===== src/rtl/cam_config.sv =====
// Camera register loader: after a power-up wait, walks a constant register table
// and issues one SCCB write per entry, with table-driven delays and a write timeout.
module cam_config #(
    parameter logic [7:0]  DEV_ID      = 8'h42,
    parameter int unsigned PWRUP_CYC   = 24_000,
    parameter int unsigned DELAY_CYC   = 240_000,
    parameter int unsigned TIMEOUT_CYC = 4_800
) (
    input  logic       clk_24,
    input  logic       reset_n,
    input  logic       start,
    output logic       wr_valid,
    input  logic       wr_ready,
    output logic [7:0] wr_id,
    output logic [7:0] wr_addr,
    output logic [7:0] wr_data,
    input  logic       wr_done,
    output logic       busy,
    output logic       done,
    output logic       err,
    output logic [7:0] idx
);

    localparam int unsigned CNT_W = 18;
    localparam int unsigned IDX_W = 8;
    localparam int unsigned ENT_W = 16;

    localparam logic [ENT_W-1:0] ENT_END   = 16'hFFFF;
    localparam logic [ENT_W-1:0] ENT_DELAY = 16'hFFF0;
    localparam logic [IDX_W-1:0] IDX_LAST  = 8'hFF;

    localparam logic [CNT_W-1:0] PWRUP_LAST   = CNT_W'(PWRUP_CYC - 1);
    localparam logic [CNT_W-1:0] DELAY_LAST   = CNT_W'(DELAY_CYC - 1);
    localparam logic [CNT_W-1:0] TIMEOUT_LAST = CNT_W'(TIMEOUT_CYC - 1);

    typedef enum logic [2:0] {
        S_IDLE, S_PWRUP, S_FETCH, S_ISSUE, S_WAIT_DONE, S_DELAY, S_FINISH, S_FAIL
    } state_t;

    // Register table {addr, data}; unlisted entries read as end-of-table.
    function automatic logic [ENT_W-1:0] rom(input logic [IDX_W-1:0] a);
        case (a)
            8'd0:    rom = 16'h1280;
            8'd1:    rom = ENT_DELAY;
            8'd2:    rom = 16'h1101;
            8'd3:    rom = 16'h0C04;
            8'd4:    rom = 16'h3A04;
            default: rom = ENT_END;
        endcase
    endfunction

    state_t             state_q, state_d;
    logic [CNT_W-1:0]   cnt_q, cnt_d;
    logic [IDX_W-1:0]   idx_q, idx_d;
    logic [7:0]         addr_q, addr_d;
    logic [7:0]         data_q, data_d;
    logic               wr_valid_q, wr_valid_d;
    logic               busy_q, busy_d;
    logic               done_q, done_d;
    logic               err_q, err_d;
    logic [ENT_W-1:0]   entry_c;

    assign entry_c = rom(idx_q);

    always_ff @(posedge clk_24 or negedge reset_n) begin
        if (!reset_n) begin
            state_q    <= S_IDLE;
            cnt_q      <= '0;
            idx_q      <= '0;
            addr_q     <= '0;
            data_q     <= '0;
            wr_valid_q <= 1'b0;
            busy_q     <= 1'b0;
            done_q     <= 1'b0;
            err_q      <= 1'b0;
        end else begin
            state_q    <= state_d;
            cnt_q      <= cnt_d;
            idx_q      <= idx_d;
            addr_q     <= addr_d;
            data_q     <= data_d;
            wr_valid_q <= wr_valid_d;
            busy_q     <= busy_d;
            done_q     <= done_d;
            err_q      <= err_d;
        end
    end

    always_comb begin
        state_d = state_q;
        case (state_q)
            S_IDLE:      if (start) state_d = S_PWRUP;
            S_PWRUP:     if (cnt_q == PWRUP_LAST) state_d = S_FETCH;
            S_FETCH: begin
                if (entry_c == ENT_END)        state_d = S_FINISH;
                else if (entry_c == ENT_DELAY) state_d = S_DELAY;
                else                           state_d = S_ISSUE;
            end
            S_ISSUE:     if (wr_valid_q && wr_ready) state_d = S_WAIT_DONE;
            // A completion in the last allowed cycle still wins over the timeout.
            S_WAIT_DONE: begin
                if (wr_done)                    state_d = (idx_q == IDX_LAST) ? S_FINISH : S_FETCH;
                else if (cnt_q == TIMEOUT_LAST) state_d = S_FAIL;
            end
            S_DELAY:     if (cnt_q == DELAY_LAST)
                             state_d = (idx_q == IDX_LAST) ? S_FINISH : S_FETCH;
            S_FINISH,
            S_FAIL:      if (!start) state_d = S_IDLE;
            default:     state_d = S_IDLE;
        endcase
    end

    // Next register values; the wait counter restarts on every state change.
    always_comb begin
        cnt_d      = '0;
        idx_d      = idx_q;
        addr_d     = addr_q;
        data_d     = data_q;
        busy_d     = busy_q;
        done_d     = done_q;
        err_d      = err_q;
        wr_valid_d = (state_d == S_ISSUE);

        if ((state_d == state_q) &&
            (state_q == S_PWRUP || state_q == S_DELAY || state_q == S_WAIT_DONE))
            cnt_d = cnt_q + CNT_W'(1);

        case (state_q)
            S_IDLE: if (state_d == S_PWRUP) begin
                busy_d = 1'b1;
                done_d = 1'b0;
                err_d  = 1'b0;
                idx_d  = '0;
            end
            S_FETCH: if (state_d == S_ISSUE) begin
                addr_d = entry_c[15:8];
                data_d = entry_c[7:0];
            end
            S_WAIT_DONE,
            S_DELAY: if (state_d == S_FETCH) idx_d = idx_q + IDX_W'(1);
            default: ;
        endcase

        if (state_d == S_FINISH && state_q != S_FINISH) begin
            done_d = 1'b1;
            busy_d = 1'b0;
        end
        if (state_d == S_FAIL && state_q != S_FAIL) begin
            err_d  = 1'b1;
            busy_d = 1'b0;
        end
    end

    assign wr_id    = DEV_ID;
    assign wr_valid = wr_valid_q;
    assign wr_addr  = addr_q;
    assign wr_data  = data_q;
    assign busy     = busy_q;
    assign done     = done_q;
    assign err      = err_q;
    assign idx      = idx_q;

endmodule

===== config.mk =====
export PLATFORM = asap7
export DESIGN_NAME = cam_config
export DESIGN_NICKNAME = d
export VERILOG_FILES = /design/src/rtl/cam_config.sv
export SDC_FILE = /design/constraint.sdc
export NUM_CORES = 1
export LEC_CHECK = 0
export ABC_CLOCK_PERIOD_IN_PS = 445
export BUFFER_PORTS_ARGS = -buffer_cell BUFx2_ASAP7_75t_R
export CORE_ASPECT_RATIO = 0.7
export CORE_MARGIN = 1
export CORE_UTILIZATION = 58
export CORNER = TC
export CTS_CLUSTER_DIAMETER = 8
export DETAILED_ROUTE_END_ITERATION = 16
export GPL_TIMING_DRIVEN = 0
export PLACE_DENSITY = 0.82
export SETUP_SLACK_MARGIN = 10.0
export SLEW_MARGIN = 20
export SYNTH_ARGS = -nofsm -noshare
export SYNTH_HDL_FRONTEND = slang
export SYNTH_SLANG_ARGS = --single-unit

===== constraint.sdc =====
# times in ps, capacitances in fF
create_clock -name clk_24 -period 445 [get_ports clk_24]
set_clock_uncertainty 5 [all_clocks]
set_input_delay 44.5 -clock clk_24 [delete_from_list [all_inputs] [get_ports clk_24]]
set_output_delay 44.5 -clock clk_24 [all_outputs]
set_load 2 [all_outputs]

Word-level counts from Yosys, hierarchy flattened
Index checks and enable logic that the tools add are counted.
{ "op_classes": {"mul": 0, "shift": 0, "reduce_logical": 22, "add_sub_neg": 2, "mux": 24, "n_eq_ne": 27, "magnitude_cmp": 0, "n_bitwise": 0, "n_div": 0} }
{ "ops": {"columns": ["op", "count"], "rows": [
  ["$pmux 16 s5", 1],
  ["$eq 16x16->1 const B", 2],
  ["$mux 3", 10],
  ["$pmux 3 s7", 1],
  ["$add 18x1->18 const B", 1],
  ["$eq 18x13->1 const B", 1],
  ["$eq 18x15->1 const B", 1],
  ["$eq 18x18->1 const B", 1],
  ["$eq 3x3->1 const B", 6],
  ["$mux 18", 1],
  ["$eq 8x2->1 const B", 2],
  ["$mux 8", 2],
  ["$pmux 8 s2", 1],
  ["$eq 3x2->1 const B", 4],
  ["$reduce_bool 2->1", 5],
  ["$add 8x1->8 const B", 1],
  ["$eq 8x1->1 const B", 1],
  ["$eq 8x3->1 const B", 1],
  ["$eq 8x8->1 const B", 1],
  ["$logic_not 8->1", 1],
  ["$mux 1", 8],
  ["$reduce_and 2->1", 4],
  ["$eq 3x1->1 const B", 2],
  ["$ne 3x3->1 const B", 2],
  ["other kinds (8)", 15]
]} }
{ "word_totals": {"mem_bits_ro": 0, "word_cells": 84, "ff_bits": 49, "ram_bits": 0, "mem_count": 0, "latch_bits": 0} }

Depth between registers and ports, before layout
Gate-level depths: netlist of run 1.
{ "depth": {"word_depth": 11, "ltp_mapped": 11, "mapped_depth_nobuf": 7} }

Worst setup path before layout of run 1
No wires, ideal clock.
{ "synth_path": {"path_type": "register to register", "from": "reg cnt_q[0]", "to": "reg addr_q[2], in the netlist wr_addr[2]", "slack_ps": 60.6, "setup_time_ps": 18.8, "stages_incl_launch_ff": 9, "required_time_ps": 421.2, "t_arrival_ps": 360.6, "path_cell_list": "DFFASRHQNx1 -> OR5x1 -> NOR2x1 -> AND3x4 -> AO221x2 -> OA211x2 -> BUFx6f -> AND5x1 -> AO21x2"} }
{ "synth_via": {"elab_chain_len": 6, "elab_cells_between_ends": 10, "cone_classes": "4 x eq/ne; 5 x mux; 1 x reduce/logical"} }
{ "synth_lines": {"columns": ["item", "line_no", "rtl"], "rows": [
  ["start, declared", "53", "logic [CNT_W-1:0] cnt_q, cnt_d;"],
  ["start signal, assigned", "78", "cnt_q <= cnt_d;"],
  ["$eq 18x13->1", "103", "else if (cnt_q == TIMEOUT_LAST) state_d = S_FAIL;"],
  ["$mux 3", "103", null],
  ["$mux 3", "102", "if (wr_done) state_d = (idx_q == IDX_LAST) ? S_FINISH : S_FETCH;"],
  ["$pmux 3 s7 *", "91", "case (state_q)"],
  ["$eq 3x2->1 *", null, null],
  ["named net wr_valid_d", "57", "logic wr_valid_q, wr_valid_d;"],
  ["$reduce_and 2->1 (no source line) *", null, null],
  ["end signal, assigned", "80", "addr_q <= addr_d;"],
  ["end, declared", "55", "logic [7:0] addr_q, addr_d;"]
]} }
Mark *: on every way through the listed nets, which the timed path passes. The rest lies on a longest branch.
A chain may end at the register's enable or synchronous reset.

Final worst setup path of run 1
{ "layout_path": {"from": "reg cnt_q[0]", "to": "reg cnt_q[12]"} }
{ "layout_via": {"elab_chain_len": 7, "elab_cells_between_ends": 12, "cone_classes": "1 x add/sub; 4 x eq/ne; 6 x mux; 1 x reduce/logical"} }
{ "layout_lines": {"columns": ["item", "line_no", "rtl"], "rows": [
  ["$eq 18x13->1", "103", null],
  ["$mux 3", "103", null],
  ["$mux 3", "102", null],
  ["$pmux 3 s7", "91", null],
  ["$eq 3x3->1", "124", "if ((state_d == state_q) &&"],
  ["$logic_and 1x1->1", "124", null],
  ["$mux 18 *", "124", null],
  ["named net cnt_d[12]", "53", null]
]} }
Marks and branches as above.

==> results.tsv, run 1 <==
stage	metric	value	unit
run_status	status	finished clean	
routing	drt_iter0_markers	122	
cts	cts_buffers	5	
critical_path	r2r_slack	26	ps
critical_path	critPathRequiredTime	480	ps
critical_path	critPathMostFrequentCell	AND3x4	
sta	rsz0062_at_grt	no	
sta	finalSetupTns	0	ps
floorplanning	die_h	8.75	um
critical_path	arrival	454	ps
placement	gp_congestion	0.521	
placement	portBuffers	32	
cts	clockBufferDepth	2	
sta	period_needed	419	ps
critical_path	critPathMaxFanout	10	
power	p_total	0.000381	W
cts	clk_pin_slew	44	ps
critical_path	r2r-start	cnt_q[0]	
synth	yosys_warnings	1	
power	ir_drop	2.57	mV
sta	fmax	2390	MHz
finish	post-route-util	71.5	%
sta	hold_viol	0	
finish	antennaDiodeCount	0	
floorplanning	num_rows	24	
finish	area_delta_synth_final	17.4	%
routing	via_count	2722	
worst_hold_path	hp-class	in -> async	
job	cap_viol_max_count	0	
cts	root_buffer	BUFx2	
synth	syn_avg_cell_area	0.138	um^2
synth	yosysUniqueCellTypes	36	
sta	finalCritPeriodShare	94.1	%
power	power_leakage	34.9	nW
global_route	grt_first_pass_wirelength	1090	um
cts	insertion_delay	58	ps
routing	wl	665	um
routing	antenna_left	0	
floorplanning	start_util	60.9	%
critical_path	crit_path_end_kind	flop	
global_route	gr-total-overflow	0	
critical_path	crit_end	cnt_q[12]	
synth	synthCells	274	
synth	syn-cell-area	37.7	um^2
cts	hold_buffers	0	
power	power.density	8610	nW/um^2
sta	hold-worst-slack	12.3	ps
critical_path	crit_type	reg -> reg	
placement	place_ws	36.2	ps
sta	worst_slew_pin_slew	190	ps
floorplanning	die_area	102	um^2
global_route	grt_pass1_vias	2370	
routing	remaining_drc_errors	0	
sta	setup_viol	0	
routing	via_per_inst	6.61	
synth	synthArstFlopShare	100	%
finish	layout_common_cells	BUFx2, TIEHIx1, DFFASRHQNx1	
placement	dp_hpwl	519	um
critical_path	reg2regPathDepth	8	
critical_path	start_kind	flop	
cts	numClockSinks	44	
finish	drive_gt1_share	30.8	%
critical_path	worst_path_max_delay_cell	DFFASRHQNx1	
cts	cts_tree	built	
sta	relSlewSlack	40.7	%
global_route	grt_max_degree	45	
routing	avgRoutedWirePerCell	1.61	um
floorplanning	fp.dieW	11.6	um
sta	final_max_slew_viol_count	0	
global_route	grt_usage	8.27	%
critical_path	worstReg2RegEnd	cnt_q[12]	
finish	nNetsFinal	368	
cts	cts_resized	0	
critical_path	crit_path_start	cnt_q[0]	
synth	synth-seq-cells	44	
cts	ctsHtreeMaxLevel	2	
cts	postCtsSetupBuffers	0	
floorplanning	ioPinCount	41	
critical_path	crit_chain	OR5x1, NOR2x1, AND3x4, AO221x2, OA21x2, AND3x4, BUFx3, AND3x1	
synth	synth_seq_area_share	44.2	%
routing	dr.pass1.iters	4	
synth	synthFlopType	DFFASRHQNx1	
finish	layout_commonest_cell	BUFx2	
floorplanning	core	61.9	um^2
sta	post-route-worst-setup-slack	26.3	ps
critical_path	slowest_delay	84	ps
[metal layers]
metal  global-route usage [%]  part of all wire, %  wire (um)
M7                          0                    0          0
M6                          0                 0.45          3
M3                       14.7                   44        293
M2                       21.3                   40        268
M5                       1.70                  1.8         12
M4                       2.95                   13         86
[kinds of logic after synthesis]
family                    after synthesis  synth area share (%)
buffers and inverters                  60                  9.16
AOI/OAI and AO/OA                      50                  14.8
other                                   2                 0.232
xor gates and xnor gates                6                  2.59
DFF                                    44                  44.2
and+or+nand+nor                       112                  29.0
[synth_stat cells (all sizes together) (8+ instances only)]
library cell / instances / area share [%]
BUF: 22 / 4.8
OR3: 16 / 3.7
NAND2: 12 / 2.9
INV: 38 / 4.4
AOI21: 8 / 2.5
OAI21: 10 / 3.1
AND2: 19 / 4.4
DFFASRHQN: 44 / 44
NOR2: 10 / 2.3
AND5: 10 / 3.1
AO21: 15 / 3.6
AND3: 22 / 5.8
[per-stage QoR]
stage	cell area, um^2	instances
6_report	44.3	412
5_1_grt	44.3	412
4_1_cts	44.3	412
3_5_place_dp	43.6	404
3_3_place_gp	43.6	404
2_1_floorplan	39.9	324
[sequential cells by signal (all words and copies together), names as in the netlist]
register and count:
cnt_q 18, wr_data 4, err 1, state_q 3, wr_valid 1, wr_addr 7
busy 1, idx 8, done 1
[area by class of cell]
| cell class | count | area (um^2) |
|---|---|---|
| tie | 52 | 2.27 |
| multi-input combinational | 168 | 17.5 |
| tap | 48 | 1.40 |
| fill | 359 | 17.7 |
| clock inverter | 3 | 0.277 |
| clock buffer | 5 | 0.365 |
| sequential | 44 | 16.7 |
| inverter | 38 | 1.66 |
| timing repair buffer | 32 | 2.33 |
| buffer | 22 | 1.79 |
[worst min path at each step]
stage | slack (ps) | end
floorplan | 18 | busy
global placement | 52 | done
detailed placement | 53 | wr_addr[1]
CTS | 14 | cnt_q[14]
global route | 11 | cnt_q[13]
finish | 12 | cnt_q[15]
[power by group]
group          internal, W   total, W  switching (W)
Clock            0.0000152  0.0000567      0.0000415
Combinational    0.0000925   0.000208       0.000116
Sequential        0.000103   0.000116      0.0000135
[critical path, delay by kind of cell, from the launching register on]
family	cells	cell delay [ps]
AND/OR/NAND/NOR	5	217
flip-flops	1	84
buffers and inverters	1	29
AO/OA/AOI/OAI	2	62
(Power assumes the default switching activity.)
==> run 2: changes to the inputs <==
==> constraint.sdc (replaced) <==
# times in ps, capacitances in fF
create_clock -name clk_24 -period 445 [get_ports clk_24]
set_clock_uncertainty 5 [all_clocks]
set_input_delay 22.25 -clock clk_24 [delete_from_list [all_inputs] [get_ports clk_24]]
set_output_delay 22.25 -clock clk_24 [all_outputs]
set_load 2 [all_outputs]
==> run 2 against run 1 <==
  * Combinational power is essentially flat
  * Final cell count up 0.24%
  * Setup slack worse by 0.40 ps
  * Largest power group unchanged
  * Register-to-register slack is essentially flat
  * Die area unchanged
  * Core utilization is 0.12 points higher
  * Maximum frequency is essentially flat
  * Design area up 0.16%
  * Count of clock-buffer cells in the layout unchanged
  * Sequential power hardly changed
  * Via count is essentially flat
  * Critical path type unchanged
==> results.tsv, run 2 (synthesis gave the netlist of run 1 again) <==
stage	metric	value	unit
run_status	status	finished clean	
finish	multiInputGateArea	17.5	um^2
sta	hold_viol	0	
power	power_leakage	35.0	nW
critical_path	critPathMaxFanout	10	
sta	period_needed	419	ps
sta	setup_viol	0	
sta	final_max_slew_viol_count	0	
floorplanning	start_util	60.9	%
finish	seqCellArea	16.7	um^2
floorplanning	fp.dieW	11.6	um
global_route	grt_first_pass_wirelength	1090	um
sta	fmax	2390	MHz
cts	numClockSinks	44	
critical_path	critPathRequiredTime	480	ps
floorplanning	ioPinCount	41	
routing	wl	663	um
cts	postCtsSetupBuffers	0	
cts	insertion_delay	58	ps
sta	finalSetupTns	0	ps
critical_path	r2r_slack	26	ps
placement	gp_congestion	0.521	
floorplanning	num_rows	24	
power	p_sw	0.000171	W
power	comb_power_share	54.6	%
floorplanning	die_h	8.75	um
sta	hold-worst-slack	5.28	ps
placement	portBuffers	32	
cts	ctsHtreeMaxLevel	2	
routing	antenna_left	0	
critical_path	worst_path_max_delay_cell	DFFASRHQNx1	
power	ir_drop	2.58	mV
finish	drive_gt1_share	31.0	%
routing	remaining_drc_errors	0	
critical_path	crit_path_end_kind	flop	
power	seq_power_share	30.5	%
finish	antennaDiodeCount	0	
sta	worst_slew_pin_slew	192	ps
placement	dp_hpwl	519	um
sta	finalCritPeriodShare	94.2	%
cts	cts_tree	built	
routing	avgRoutedWirePerCell	1.61	um
critical_path	arrival	454	ps
routing	via_count	2721	
cts	clk_pin_slew	45	ps
finish	largest_register_ffs	18	
global_route	grt_usage	8.27	%
worst_hold_path	hp-class	in -> async	
finish	nNetsFinal	369	
finish	area_delta_synth_final	17.6	%
global_route	grt_max_degree	45	
routing	drt_iter0_markers	117	
finish	final.fill_count	361	
sta	rsz0062_at_grt	no	
critical_path	crit_chain	OR5x1, NOR2x1, AND3x4, AO221x2, OA21x2, AND3x4, BUFx3, AND3x1	
finish	regMostFlops	cnt_q	
cts	root_buffer	BUFx2	
finish	layout_commonest_cell	BUFx2	
power	clockPowerShare	14.9	%
power	power.density	8610	nW/um^2
floorplanning	core	61.9	um^2
critical_path	critPathMostFrequentCell	AND3x4	
global_route	grt_pass1_vias	2370	
job	cap_viol_max_count	0	
cts	clockBufferDepth	2	
critical_path	crit_type	reg -> reg	
routing	via_per_inst	6.59	
routing	dr.pass1.iters	4	
cts	cts_buffers	5	
floorplanning	die_area	102	um^2
finish	layout_common_cells	BUFx2, TIEHIx1, DFFASRHQNx1	
global_route	gr-total-overflow	0	
power	netSwitchingFraction	44.8	%
critical_path	slowest_delay	84	ps
critical_path	start_kind	flop	
sta	relSlewSlack	40.1	%
power	p_int	0.000211	W
-- run 2: cell types whose count changed in the layout (fill, tap and decap cells not counted), sizes merged --
cell  change
BUF       +1
-- run 2: critical path: cells and delay by family (launching register included) --
kind | cells | cell delay (ps)
buffers and inverters | 1 | 29
AOI/OAI and AO/OA | 2 | 62
DFF | 1 | 84
and+or+nand+nor | 5 | 218
-- run 2: layout make-up --
cell class                      count  area share [%]
Multi-Input combinational cell    168            39.4
Clock inverter                      3           0.625
Timing Repair Buffer               33            5.43
Inverter                           38            3.75
Buffer                             22            4.04
Tap cell                           48            3.16
Sequential cell                    44            37.6
Clock buffer                        5           0.822
Tie cell                           52            5.13
-- run 2: what timing repair did --
item	CTS	global route
resized for setup	0	0
endpoints found under the hold margin	44	0
hold buffers	1	0
-- run 2: per-stage QoR --
| step | util, % | area (um^2) | std cells | power, W | worst slack (ps) |
|---|---|---|---|---|---|
| floorplan | - | 39.9 | 324 | 0.000291 | 60.6 |
| global placement | 70.4 | 43.6 | 404 | 0.000325 | 36.9 |
| detailed placement | 70.4 | 43.6 | 404 | 0.000327 | 36.2 |
| CTS | 71.6 | 44.3 | 413 | 0.000382 | 27.1 |
| global route | 71.6 | 44.3 | 413 | 0.000397 | 17.4 |
| finish | 71.6 | 44.3 | 413 | 0.000382 | 25.9 |
-- run 2: worst paths after layout --
| kind | end | cells after the start | from |
|---|---|---|---|
| min reg2reg | done | 1 | done |
| max reg2reg | cnt_q[12] | 8 | cnt_q[0] |
| max in group asynchronous | wr_addr[5] | 2 | reset_n |
| min in group clk_24 | done | 3 | start |
| max | cnt_q[12] | 8 | cnt_q[0] |
| min | cnt_q[15] | 2 | reset_n |
-- run 2: routing by layer --
layer / wire, um / GRT usage (%) / up-vias
M1: - / - / 1052
M2: 263 / 21.3 / 1471
M3: 294 / 14.7 / 180
M4: 91 / 2.95 / 18
M5: 13 / 1.70 / 0
M6: 0 / 0 / 0
M7: 0 / 0 / -
-- run 2: power groups by stage --
| stage | logic (W) | registers [W] | clock network, W |
|---|---|---|---|
| final | 0.000208 | 0.000116 | 0.0000568 |
| after global routing | 0.000218 | 0.000117 | 0.0000609 |
| after CTS | 0.000208 | 0.000116 | 0.0000574 |
| after detailed placement | 0.000207 | 0.000120 | 0 |
| after global placement | 0.000205 | 0.000119 | 0 |
| after floorplan | 0.000173 | 0.000118 | 0 |
==> run 3: changes to the inputs <==
--- a/config.mk
+++ b/config.mk
@@ -5,15 +5,17 @@
 export SDC_FILE = /design/constraint.sdc
 export NUM_CORES = 1
 export LEC_CHECK = 0
+export ABC_AREA = 1
 export ABC_CLOCK_PERIOD_IN_PS = 445
 export BUFFER_PORTS_ARGS = -buffer_cell BUFx2_ASAP7_75t_R
 export CORE_ASPECT_RATIO = 0.7
 export CORE_MARGIN = 1
-export CORE_UTILIZATION = 58
+export CORE_UTILIZATION = 59
 export CORNER = TC
 export CTS_CLUSTER_DIAMETER = 8
 export DETAILED_ROUTE_END_ITERATION = 16
 export GPL_TIMING_DRIVEN = 0
+export HOLD_SLACK_MARGIN = 6.0
 export PLACE_DENSITY = 0.82
 export SETUP_SLACK_MARGIN = 10.0
 export SLEW_MARGIN = 20
==> run 3 against run 2 <==
  * Sequential share of layout area shrank 7.0 points
  * First-iteration DRC count shrank 50%
  * Count of clock-buffer cells in the layout increased by 1
  * Clock power is 25% higher
  * Routed wire length grew 10%
  * Total power grew 51%
  * Core utilization shrank 1.3 points
  * Critical path depth rose by 4
  * Worst hold slack gained 2.8 ps
  * Non-clock buffer count unchanged
  * Synthesized cell count rose by 21%
==> results.tsv, run 3 <==
stage	metric	value	unit
global_route	grt_usage	7.78	%
critical_path	crit_type	reg -> reg	
critical_path	crit_path_end_kind	flop	
sta	period_needed	396	ps
finish	antennaDiodeCount	0	
synth	synth-seq-cells	44	
finish	largest_register_ffs	18	
routing	antenna_left	0	
critical_path	worst_path_max_delay_cell	DFFASRHQNx1	
sta	final_max_slew_viol_count	0	
routing	avgRoutedWirePerCell	1.53	um
floorplanning	core	77.6	um^2
power	power_leakage	42.5	nW
finish	nNetsFinal	427	
routing	wl	732	um
cts	numClockSinks	44	
sta	post-route-worst-setup-slack	49.4	ps
placement	detailed_place.area	53.5	um^2
global_route	grt_pass1_vias	2648	
power	p_sw	0.000314	W
placement	portBuffers	32	
synth	yosys_warnings	1	
synth	synthArstFlopShare	100	%
sta	relSlewSlack	38.4	%
floorplanning	die_area	121	um^2
sta	rsz0062_at_grt	no	
cts	cts_tree	built	
synth	synth_seq_area_share	35.2	%
synth	synth_commonest_cells	INVx1, DFFASRHQNx1, NAND2x1	
cts	postCtsSetupBuffers	0	
sta	worst_slew_pin_slew	197	ps
finish	final.fill_count	431	
power	seq_power_share	21.8	%
floorplanning	fp.dieW	12.7	um
critical_path	arrival	430	ps
finish	post-route-util	70.3	%
run_status	status	finished clean	
synth	synthCells	331	
placement	dp_hpwl	582	um
cts	clk_pin_slew	27	ps
power	power.density	10600	nW/um^2
global_route	grt_first_pass_wirelength	1230	um
power	clockPowerShare	12.4	%
placement	place_ws	51.4	ps
finish	layout_common_cells	INVx1, BUFx2, TIEHIx1	
routing	dr.pass1.iters	3	
floorplanning	die_h	9.50	um
routing	drt_iter0_markers	59	
cts	cts_buffers	5	
routing	via_count	2878	
critical_path	critPathMaxFanout	10	
sta	finalCritPeriodShare	88.9	%
synth	synthFlopType	DFFASRHQNx1	
power	p_int	0.000261	W
job	cap_viol_max_count	0	
critical_path	crit_family	simple AND/OR/NAND/NOR gates	
finish	final_cell_area	54.5	um^2
floorplanning	ioPinCount	41	
critical_path	critPathBufInv	1	
worst_hold_path	hp-class	in -> reg	
synth	yosysTopAreaCell	DFFASRHQNx1	
finish	regMostFlops	cnt_q	
finish	drive_gt1_share	32.9	%
power	comb_power_share	65.8	%
sta	hold_viol	0	
critical_path	start_kind	flop	
synth	syn_avg_cell_area	0.143	um^2
critical_path	critPathMostFrequentCell	NAND2x2	
finish	area_delta_synth_final	15.0	%
global_route	gr-total-overflow	0	
synth	yosysUniqueCellTypes	38	
critical_path	critPathRequiredTime	479	ps
cts	root_buffer	BUFx4	
cts	ctsHtreeMaxLevel	2	
critical_path	crit_chain	NOR2x2, AND3x4, NAND2x2, NOR2x2, NAND2x2, OAI21x1, NOR2x2, NAND2x2, NAND2x2, BUFx6f, NAND2x2, OAI21x1	
synth	yosysMostFrequentCell	INVx1	
power	netSwitchingFraction	54.6	%
placement	gp_congestion	0.548	
floorplanning	num_rows	27	
synth	syn-cell-area	47.4	um^2
sta	finalSetupTns	0	ps
cts	clockBufferDepth	2	
cts	insertion_delay	58	ps
synth	netlist.area_leader.share	35.2	%
power	ir_drop	5.92	mV
critical_path	slowest_delay	94	ps
sta	setup_viol	0	
finish	layout_commonest_cell	INVx1	
global_route	grt_max_degree	45	
sta	fmax	2530	MHz
synth	yosys-top-cells-area	DFFASRHQNx1, NOR3x2, NAND2x1, INVx1, NOR2x1	
floorplanning	start_util	61.2	%
routing	remaining_drc_errors	0	
routing	via_per_inst	6.03	
[run 3: changes by cell type in the layout (fill, tap and decap cells not counted), sizes merged, moves of 8 or more]
cell,delta
XOR2,+8
OR3,-12
NAND2,+29
AO21,-9
NOR2,+22
INV,+20
AND5,-10
NOR3,+21
[run 3: repair_timing]
| item | 4_1_cts | 5_1_grt |
|---|---|---|
| hold endpoints to repair | 45 | 0 |
| resized for setup | 0 | 0 |
| hold buffers | 2 | 0 |
[run 3: metrics by stage]
| step | total power, W | hold slack, ps | instances |
|---|---|---|---|
| global route | 0.000597 | 7.00 | 477 |
| CTS | 0.000579 | 6.94 | 477 |
| finish | 0.000576 | 8.07 | 477 |
| floorplan | 0.000466 | -3.91 | 381 |
| global placement | 0.000505 | 53.3 | 467 |
| detailed placement | 0.000509 | 54.1 | 467 |
[run 3: logic make-up (layout without fill, tap and decap cells)]
family	count (synthesis)	after routing	share of synthesized area (%)
DFF	44	44	35.2
buffers and inverters	80	122	10.4
other	2	52	0.184
xor gates and xnor gates	15	15	5.07
AOI/OAI and AO/OA	43	43	10.5
and+or+nand+nor	147	147	38.6
[run 3: final timing paths]
| path | startpoint | slack [ps] | endpoint | cells after the start |
|---|---|---|---|---|
| worst min register to register | wr_addr[2] | 52 | wr_addr[2] | 1 |
| max in group asynchronous | reset_n | 386 | cnt_q[1] | 2 |
| worst max-delay path | idx[1] | 49 | idx[2] | 12 |
| min in group asynchronous | reset_n | 10 | idx[5] | 2 |
| worst max register to register | idx[1] | 49 | idx[2] | 12 |
| worst min-delay path | start | 8 | state_q[0] | 4 |
[run 3: worst min-delay path: cells and delay by family]
family | cells | cell delay [ps]
AOI/OAI and AO/OA | 1 | 14
and+or+nand+nor | 1 | 15
buffers and inverters | 2 | 35
[run 3: area by class of cell]
type | count | area (um^2) | area share (%)
timing repair buffer | 34 | 2.48 | 4.54
clock inverter | 2 | 0.175 | 0.321
multi-input combinational | 205 | 25.7 | 47.2
inverter | 59 | 2.80 | 5.13
buffer | 21 | 2.16 | 3.96
tie | 52 | 2.27 | 4.17
sequential | 44 | 16.7 | 30.6
clock buffer | 6 | 0.685 | 1.26
tap | 54 | 1.57 | 2.89
[run 3: per-layer routing]
layer | vias up | wire, um | global-route usage (%)
M5 | 0 | 22 | 2.29
M7 | - | 0 | 0
M4 | 21 | 68 | 2.38
M3 | 121 | 323 | 13.5
M1 | 1139 | - | -
M6 | 0 | 0 | 0
M2 | 1597 | 319 | 20.0
[run 3: power by group through the flow]
stage | clock network (W) | logic (W) | registers, W
floorplan | 0 | 0.000340 | 0.000126
global placement | 0 | 0.000378 | 0.000128
detailed placement | 0 | 0.000380 | 0.000128
CTS | 0.0000719 | 0.000381 | 0.000126
global route | 0.0000748 | 0.000395 | 0.000127
finish | 0.0000712 | 0.000379 | 0.000125
